`config.mk`:
```
export PLATFORM = asap7
export DESIGN_NAME = stack_cpu_core
export DESIGN_NICKNAME = d
export VERILOG_FILES = /design/src/rtl/stack_cpu_core.sv
export SDC_FILE = /design/constraint.sdc
export NUM_CORES = 2
export LEC_CHECK = 0
export ABC_AREA = 1
export BUFFER_PORTS_ARGS = -buffer_cell BUFx4_ASAP7_75t_R
export CORE_UTILIZATION = 35
export CORNER = TC
export CTS_CLUSTER_SIZE = 30
export DETAILED_ROUTE_END_ITERATION = 16
export HOLD_SLACK_MARGIN = 6.0
export SYNTH_ARGS = -nofsm -noshare
export SYNTH_HDL_FRONTEND = slang
export SYNTH_SLANG_ARGS = --single-unit
```
`constraint.sdc`:
```
# times in ps, capacitances in fF
create_clock -name clk -period 3210 [get_ports clk]
set_clock_uncertainty 20 [all_clocks]
set_input_delay 0 -clock clk [delete_from_list [all_inputs] [get_ports clk]]
set_output_delay 0 -clock clk [all_outputs]
set_load 1 [all_outputs]
```
`src/rtl/stack_cpu_core.sv`:
```
// Stack CPU core: a FETCH/EXEC/WB machine over an internal operand stack, fetching
// from a combinational program memory addressed by pc. Faults and HALT are sticky.
module stack_cpu_core #(
    parameter int unsigned DATA_WIDTH   = 16,
    parameter int unsigned STACK_DEPTH  = 8,
    parameter int unsigned INSTR_WIDTH  = 16,
    parameter int unsigned PC_WIDTH     = 8,
    parameter bit          SSTEP_ENABLE = 1'b0
) (
    input  logic                             clk,
    input  logic                             reset_n,
    input  logic [INSTR_WIDTH-1:0]           instruction,
    input  logic                             single_step,
    output logic [PC_WIDTH-1:0]              pc,
    output logic [DATA_WIDTH-1:0]            result,
    output logic [$clog2(STACK_DEPTH+1)-1:0] depth,
    output logic                             retire,
    output logic                             error,
    output logic [1:0]                       error_code,
    output logic                             halt
);

    localparam int unsigned SW    = $clog2(STACK_DEPTH + 1);
    localparam int unsigned IW    = $clog2(STACK_DEPTH);
    localparam int unsigned IMM_W = INSTR_WIDTH - 6;

    localparam logic [4:0] OpPush = 5'b00000, OpAdd  = 5'b00001, OpSub  = 5'b00010;
    localparam logic [4:0] OpMul  = 5'b00011, OpDiv  = 5'b00100, OpMod  = 5'b00101;
    localparam logic [4:0] OpAnd  = 5'b00110, OpOr   = 5'b00111, OpInv  = 5'b01000;
    localparam logic [4:0] OpXor  = 5'b01001, OpDup  = 5'b01010, OpDrop = 5'b01011;
    localparam logic [4:0] OpSwap = 5'b01100, OpJz   = 5'b01101, OpJmp  = 5'b01110;
    localparam logic [4:0] OpHalt = 5'b11111;

    localparam logic [DATA_WIDTH-1:0] MinVal = {1'b1, {(DATA_WIDTH-1){1'b0}}};

    typedef enum logic [2:0] {StFetch, StExec, StWb, StError, StHalted} state_e;

    state_e                  state_q;
    logic [4:0]              op_q;
    logic [IMM_W-1:0]        imm_q;
    logic [PC_WIDTH-1:0]     pc_q, wb_pc_q;
    logic [SW-1:0]           sp_q, wb_sp_q;
    logic [DATA_WIDTH-1:0]   stk_q [STACK_DEPTH];
    logic [DATA_WIDTH-1:0]   wb_val_q;
    logic [IW-1:0]           wb_idx_q;
    logic                    wb_wr_q, wb_swap_q, wb_halt_q;
    logic                    retire_q, error_q, halt_q, ss_prev_q;
    logic [1:0]              err_code_q;

    // The reserved zero bit between opcode and immediate carries no meaning.
    logic unused_rsvd;
    assign unused_rsvd = instruction[IMM_W];

    logic signed [IMM_W-1:0]      imm_s;
    logic [DATA_WIDTH-1:0]        imm_ext, t_val, n_val;
    logic [IW-1:0]                idx_t, idx_n, idx_p;
    logic signed [DATA_WIDTH-1:0] t_s, n_s, quot, rem;

    assign imm_s   = imm_q;
    assign imm_ext = DATA_WIDTH'(imm_s);
    assign idx_t   = IW'(sp_q - SW'(1));
    assign idx_n   = IW'(sp_q - SW'(2));
    assign idx_p   = IW'(sp_q);
    assign t_val   = stk_q[idx_t];
    assign n_val   = stk_q[idx_n];

    // Signed divide; MIN / -1 wraps back to MIN and a zero divisor is faulted elsewhere.
    always_comb begin
        t_s  = t_val;
        n_s  = n_val;
        quot = '0;
        rem  = '0;
        if (t_val == '0) begin
            quot = '0;
        end else if (n_val == MinVal && t_val == '1) begin
            quot = n_s;
        end else begin
            quot = n_s / t_s;
            rem  = n_s % t_s;
        end
    end

    logic                  legal, grows, is_div, fault;
    logic                  ex_wr, ex_swap, ex_halt;
    logic [SW-1:0]         need, ex_sp;
    logic [1:0]            fault_code;
    logic [IW-1:0]         ex_idx;
    logic [DATA_WIDTH-1:0] ex_val;
    logic [PC_WIDTH-1:0]   ex_pc;

    always_comb begin
        legal   = 1'b1;
        grows   = 1'b0;
        is_div  = 1'b0;
        need    = '0;
        ex_wr   = 1'b0;
        ex_swap = 1'b0;
        ex_halt = 1'b0;
        ex_idx  = idx_n;
        ex_val  = '0;
        ex_sp   = sp_q - SW'(1);
        ex_pc   = pc_q + PC_WIDTH'(1);
        case (op_q)
            OpPush: begin
                grows = 1'b1; ex_wr = 1'b1; ex_idx = idx_p; ex_val = imm_ext;
                ex_sp = sp_q + SW'(1);
            end
            OpAdd: begin need = SW'(2); ex_wr = 1'b1; ex_val = n_val + t_val; end
            OpSub: begin need = SW'(2); ex_wr = 1'b1; ex_val = n_val - t_val; end
            OpMul: begin need = SW'(2); ex_wr = 1'b1; ex_val = n_val * t_val; end
            OpDiv: begin need = SW'(2); ex_wr = 1'b1; is_div = 1'b1; ex_val = quot; end
            OpMod: begin need = SW'(2); ex_wr = 1'b1; is_div = 1'b1; ex_val = rem; end
            OpAnd: begin need = SW'(2); ex_wr = 1'b1; ex_val = n_val & t_val; end
            OpOr:  begin need = SW'(2); ex_wr = 1'b1; ex_val = n_val | t_val; end
            OpXor: begin need = SW'(2); ex_wr = 1'b1; ex_val = n_val ^ t_val; end
            OpInv: begin
                need = SW'(1); ex_wr = 1'b1; ex_idx = idx_t; ex_val = ~t_val; ex_sp = sp_q;
            end
            OpDup: begin
                need = SW'(1); grows = 1'b1; ex_wr = 1'b1; ex_idx = idx_p; ex_val = t_val;
                ex_sp = sp_q + SW'(1);
            end
            OpDrop: need = SW'(1);
            OpSwap: begin need = SW'(2); ex_swap = 1'b1; ex_sp = sp_q; end
            OpJz: begin
                need = SW'(1);
                if (t_val == '0) ex_pc = imm_q[PC_WIDTH-1:0];
            end
            OpJmp: begin ex_sp = sp_q; ex_pc = imm_q[PC_WIDTH-1:0]; end
            OpHalt: begin ex_sp = sp_q; ex_pc = pc_q; ex_halt = 1'b1; end
            default: legal = 1'b0;
        endcase

        fault      = 1'b1;
        fault_code = 2'b00;
        if (!legal) begin
            fault_code = 2'b00;
        end else if (sp_q < need) begin
            fault_code = 2'b01;
        end else if (grows && sp_q == SW'(STACK_DEPTH)) begin
            fault_code = 2'b10;
        end else if (is_div && t_val == '0) begin
            fault_code = 2'b11;
        end else begin
            fault = 1'b0;
        end
    end

    always_ff @(posedge clk or negedge reset_n) begin
        if (!reset_n) begin
            state_q    <= StFetch;
            op_q       <= '0;
            imm_q      <= '0;
            pc_q       <= '0;
            sp_q       <= '0;
            wb_pc_q    <= '0;
            wb_sp_q    <= '0;
            wb_val_q   <= '0;
            wb_idx_q   <= '0;
            wb_wr_q    <= 1'b0;
            wb_swap_q  <= 1'b0;
            wb_halt_q  <= 1'b0;
            retire_q   <= 1'b0;
            error_q    <= 1'b0;
            err_code_q <= 2'b00;
            halt_q     <= 1'b0;
            ss_prev_q  <= 1'b0;
            for (int i = 0; i < STACK_DEPTH; i++) stk_q[i] <= '0;
        end else begin
            ss_prev_q <= single_step;
            retire_q  <= 1'b0;
            case (state_q)
                StFetch: begin
                    if (!SSTEP_ENABLE || (single_step && !ss_prev_q)) begin
                        op_q    <= instruction[INSTR_WIDTH-1 -: 5];
                        imm_q   <= instruction[IMM_W-1:0];
                        state_q <= StExec;
                    end
                end
                StExec: begin
                    if (fault) begin
                        error_q    <= 1'b1;
                        err_code_q <= fault_code;
                        state_q    <= StError;
                    end else begin
                        wb_wr_q   <= ex_wr;
                        wb_swap_q <= ex_swap;
                        wb_halt_q <= ex_halt;
                        wb_idx_q  <= ex_idx;
                        wb_val_q  <= ex_val;
                        wb_sp_q   <= ex_sp;
                        wb_pc_q   <= ex_pc;
                        retire_q  <= 1'b1;
                        state_q   <= StWb;
                    end
                end
                StWb: begin
                    // sp is still the pre-instruction value here, so T/N indices remain valid.
                    if (wb_swap_q) begin
                        stk_q[idx_t] <= n_val;
                        stk_q[idx_n] <= t_val;
                    end else if (wb_wr_q) begin
                        stk_q[wb_idx_q] <= wb_val_q;
                    end
                    sp_q <= wb_sp_q;
                    pc_q <= wb_pc_q;
                    if (wb_halt_q) begin
                        halt_q  <= 1'b1;
                        state_q <= StHalted;
                    end else begin
                        state_q <= StFetch;
                    end
                end
                default: ;
            endcase
        end
    end

    assign pc         = pc_q;
    assign depth      = sp_q;
    assign result     = (sp_q == '0) ? '0 : t_val;
    assign retire     = retire_q;
    assign error      = error_q;
    assign error_code = err_code_q;
    assign halt       = halt_q;

endmodule
```
### Word level (Yosys, flattened, before mapping)

Index checks and enable logic that the tools add are counted.

* add/subtract/negate cells: 6
* multiply operators: 1
* divide/modulo/power cells: 2
* order comparisons: 7
* eq/ne operators: 20
* multiplexer cells: 47
* bitwise logic cells: 8
* reduce and logical (&&, ||, !) cells: 23

Operators with widths (count)
* $bwmux 128: 3
* $mux 128: 2
* $mux 16: 12
* $pmux 16 s11: 1
* $demux 16 s3: 3
* $bmux 16 s3: 2
* $eq 5x4->1 const B: 7
* $eq 16x16->1 const B: 2
* $pmux 8 s3: 1
* $eq 5x3->1 const B: 4
* $add 16x16->16: 1
* $and 16x16->16: 1
* $div 16x16->16: 1
* $logic_not 16->1: 1
* $mod 16x16->16: 1
* $mul 16x16->16: 1
* $not 16->16: 1
* $or 16x16->16: 1
* $reduce_or 16->1: 1
* $sub 16x16->16: 1
* $xor 16x16->16: 1
* $mux 1: 13
* $ge 4x4->1 const B: 3
* $lt 4x1->1 const B: 3
* other kinds (31): 47

* register bits: 197
* logic and storage cells: 138

### Logic depth before layout (Yosys ltp)

* depth after elaboration: 13
* depth in mapped cells: 151
* depth with buffers taken out: 141

### Least setup slack after synthesis

OpenSTA, ideal clock, no wires.

* path type: register to register
* start point: register sp_q[0], in the netlist depth[0]
* end point: register wb_val_q[11]
* library setup time: 22.7 ps
* arrival: 3555.8 ps
* path slack: -388.5 ps
* cell stages (with the launch flop): 139
* period minus slack after synthesis: 3598.5 ps
* cells stage by stage: DFFASRHQNx1 INVx2 NAND2x1 BUFx3 BUFx2 OA21x2 AO21x1 AND2x4 INVx2 BUFx3 BUFx3 AOI21x1 NAND2x1 NOR2x2 NAND3x1 OAI21x1 NAND2x1 OAI21x1 (+103 left out) INVx1 OAI21x1 AOI21x1 INVx1 OAI21x1 NAND2x1 NAND2x1 BUFx3 OAI21x1 OAI21x1 NAND2x1 NOR2x2 NAND2x1 NOR2x1 AND2x2 NOR2x1 OAI21x1 AOI21x1

* word-level cells in the longest chain between the ends: 13
* elaborated cells on any way between the ends: 38
* classes of those cells: 4 x add/sub; 1 x mul; 2 x div; 1 x order compare; 3 x eq/ne; 15 x mux; 7 x bitwise; 5 x reduce/logical

RTL lines
* start: declaration: line 42 `logic [SW-1:0] sp_q, wb_sp_q;`
* start signal: assignment: line 205 `sp_q <= wb_sp_q;`
* parallel branches: the longest is 13 deep, another holds $mod 16x16->16
* end signal: assignment: line 190 `wb_val_q <= ex_val;`
* end: declaration: line 44 `logic [DATA_WIDTH-1:0] wb_val_q;`

Several ways; the timed one is not identified. The select of a mux whose other input is x is not followed.
A chain may end at the register's enable or synchronous reset.

### Worst setup path in the final report

* start point: register sp_q[0], in the netlist depth[0]
* end point: register wb_val_q[4]

Same word-level chain as after synthesis.

==> results.md <==
* Commonest non-fill, non-tap cell in the layout: BUFx3_ASAP7_75t_R
* CTS root buf: BUFx8_ASAP7_75t_R
* Total gr overflow at 0
* Total number of yosys warnings at 1
* Sequential element share of the synthesized area at 12.7%
* Top FF cell, synth: DFFASRHQNx1_ASAP7_75t_R
* Post-route minimum period at between 3000 and 4000 ps
* Clock latency of the later-clocked register in the worst-skew pair at 90 ps
* Clock Sinks at ~200
* Relative slew slack at around 14%
* Count of pins on the block boundary at 52
* Post-detailed-placement cell area at 658 µm²
* Count of unresolved DRC violations after routing at 0
* Cell count of the worst hold path at 7
* Beginning of the worst register-to-register path: depth[0]
* HPWL reported at the end of detailed placement at 14500 µm
* Proportion of layout cells with a drive suffix above 1 at 30.9%
* Largest stage delay, worst path at 72 ps
* Total detailed-routing wirelength at 19800 µm
* Max H-tree Level at 4
* Total number of nets in the final design at 6481
* Die Outline Area at 0.00185 mm²
* First DRT Iteration DRCs at 951
* TritonCTS clock tree: built
* Count of port buffers added during placement at 49
* Flip-flop and latch count after synthesis at 197
* Overall die height at between 40 and 50 µm
* Worst hold path type: in -> reg
* Unrepaired setup endpoints after global routing: yes
* Final core utilization at 42.1%
* Result of the run: finished clean
* Number of global-route vias before repair at 46.7k
* Remaining antenna violation count after routing at 0
* Endpoint of the worst-slack reg-to-reg timing path: wb_val_q[4]
* Std-Cell Core Area at 0.00167 mm²
* Sum Neg Setup Slack at 0 ps
* Total of fill cells in the finished design at ~8.4k
* Per-instance average area after synthesis at 0.109 µm²
* Total clock buffers created by CTS at 17
* Wire length of the first global-routing pass at 28000 µm
* Non-Filler Cell Area, Final at 704 µm²
* Crit-path most repeated cell: OAI21x1_ASAP7_75t_R
* Count of mapped cells out of synthesis at 5398
* WL/cell at 2.93 µm
* Syn-to-layout area delta at 19.3%
* Number of distinct library cell variants in the gate-level netlist after synthesis at 46
* Overall track demand over capacity in global routing at 12.2%
* Async S/R FF share, synth at 100%
* Worst Setup EP: wb_val_q[4]
* DRT Pass-1 Iters at 4
* Critical-path top delay cell: DFFASRHQNx1_ASAP7_75t_R
* Fin. max-slew vios at 0
* Final weighted congestion of routability-driven global placement at 0.644
* Ant diodes at 0
* Kind of critical path: reg -> reg
* Launching instance or port of the critical path: depth[0]
* Final critical-path share of the clock period at 99.1%
* Fmax achieved at 0.314 GHz
* CP max FO at 20
* Total number of vias at 54.1k
* Largest net degree at the start of global routing at about 80
* Width of the chip at 43.1 µm
* Slew of the pin with the lowest slew margin at roughly 270 ps
* Worst slack at placement at -18.6 ps
* Area of the mapped netlist at about 600 µm²
* Startpoint Class: flip-flop
* Worst endpoint data arrival time at 3219 ps
* Std-Cell Rows at 151
* Highest-count cells in the layout ignoring fill and taps: BUFx3_ASAP7_75t_R, NAND2x1_ASAP7_75t_R, INVx1_ASAP7_75t_R
* Clock edge transition at the registers on the reported setup and hold paths at between 15 and 20 ps
* Required arrival time at the worst endpoint at 3247 ps
* Post-layout worst setup margin at about 28 ps
* Number of cells on the worst reg-to-reg path at ~140
* Effective utilization at floorplan at 35.3%
* Buffers from clock root to sink, at most at 2
* Drt via density at around 8
* FF-to-FF setup slack at 28 ps
* Capturing element type of the critical path: flip-flop
* Max cap viols at 0
* Final number of setup-violating endpoints at 0
* Final Hold Viols at 0
-- cells in the mapped netlist, types with 7 or more instances --
cell,instances,area share [%]
AOI21x1_ASAP7_75t_R,469,9.3
NOR3x1_ASAP7_75t_R,49,1.3
NOR2x2_ASAP7_75t_R,11,0.27
AOI22x1_ASAP7_75t_R,170,4.2
NAND2x1_ASAP7_75t_R,822,12
BUFx4_ASAP7_75t_R,12,0.21
AO22x1_ASAP7_75t_R,57,1.3
AND5x1_ASAP7_75t_R,15,0.30
NAND2x2_ASAP7_75t_R,17,0.42
DFFASRHQNx1_ASAP7_75t_R,197,13
BUFx2_ASAP7_75t_R,242,3.0
AO32x1_ASAP7_75t_R,134,2.6
AND2x2_ASAP7_75t_R,176,2.6
AO21x1_ASAP7_75t_R,266,3.9
OAI22x1_ASAP7_75t_R,17,0.42
AND3x1_ASAP7_75t_R,96,1.4
XNOR2x2_ASAP7_75t_R,19,0.52
INVx2_ASAP7_75t_R,7,0.069
BUFx6f_ASAP7_75t_R,13,0.32
AND4x1_ASAP7_75t_R,7,0.12
OA22x2_ASAP7_75t_R,7,0.17
INVx1_ASAP7_75t_R,691,5.1
AO221x1_ASAP7_75t_R,15,0.37
OR2x2_ASAP7_75t_R,13,0.19
OAI21x1_ASAP7_75t_R,428,8.5
OR3x1_ASAP7_75t_R,31,0.46
OA21x2_ASAP7_75t_R,188,3.3
BUFx4f_ASAP7_75t_R,10,0.20
FAx1_ASAP7_75t_R,85,2.9
OA211x2_ASAP7_75t_R,17,0.34
BUFx3_ASAP7_75t_R,44,0.65
XOR2x2_ASAP7_75t_R,236,6.4
NOR2x1_ASAP7_75t_R,674,10
MAJx2_ASAP7_75t_R,9,0.20
NAND3x1_ASAP7_75t_R,127,3.5
-- worst min-delay path by stage --
stage                         start        to  slack, ps
global placement     instruction[9]  imm_q[9]         12
global route        instruction[12]   op_q[1]         12
floorplan                   reset_n  depth[0]        -41
finish              instruction[12]   op_q[1]         14
CTS                 instruction[12]   op_q[1]         10
detailed placement   instruction[0]  imm_q[0]         13
-- stage by stage --
step | hold slack, ps | cells
floorplan | -41.2 | 5594
global placement | 12.3 | 6413
detailed placement | 12.5 | 6413
CTS | 10.4 | 6548
global route | 12.5 | 6768
finish | 14.1 | 6768
-- cells by family after synthesis --
kind of cell / count (synthesis) / share of synthesized area (%)
flops: 197 / 12.7
buf+inv: 1026 / 9.69
xor+xnor: 255 / 6.93
compound gates: 1775 / 34.6
simple gates: 2050 / 33.0
other cells: 1 / 0.00741
fa+ha+maj: 94 / 3.14
-- flip-flops by register name, summed over array words and instances (netlist names), 3 cells and up --
signal / flops
pc: 8
state_q: 3
wb_idx_q: 3
depth: 4
wb_sp_q: 4
wb_pc_q: 8
wb_val_q: 16
stk_q: 128
imm_q: 10
op_q: 5
-- layer usage --
metal | vias up | GRT usage (%) | wire [µm]
M6 | 5 | 0 | 24
M1 | 19506 | - | -
M2 | 29904 | 26.8 | 6360
M3 | 4253 | 26.3 | 10100
M4 | 436 | 3.64 | 2710
M7 | - | 0 | 9
M5 | 23 | 2.55 | 616
-- worst max-delay path: cells and delay by family, from the launching register on --
family                     cells  cell delay (ps)
AOI/OAI and AO/OA             53             1065
DFF                            1               72
buffers and inverters         35              811
and+or+nand+nor               51             1052
xor gates and xnor gates       1               33
adders and majority gates      1               26
-- final cells by class --
cell class / instances / area (µm²) / area share, %
Inverter: 701 / 31.3 / 4.45
Timing Repair Buffer: 1085 / 102 / 14.6
Tap cell: 378 / 11.0 / 1.57
Clock inverter: 15 / 3.73 / 0.530
Tie cell: 197 / 8.62 / 1.22
Clock buffer: 17 / 5.31 / 0.754
Timing Repair inverter: 1 / 0.0875 / 0.0124
Sequential cell: 197 / 74.7 / 10.6
Multi-Input combinational cell: 4177 / 467 / 66.3
-- timing repair --
action                                  CTS  global route
pin swaps                                 7           190
setup buffers                             9           201
hold endpoints to repair                 95             0
hold buffers                             94             0
endpoints found under the setup margin   13            16
gates cloned                              0            20
Power is left out: the tool's default activity adds up to more than one toggle a clock period on the data nets, which glitch-free logic cannot reach.
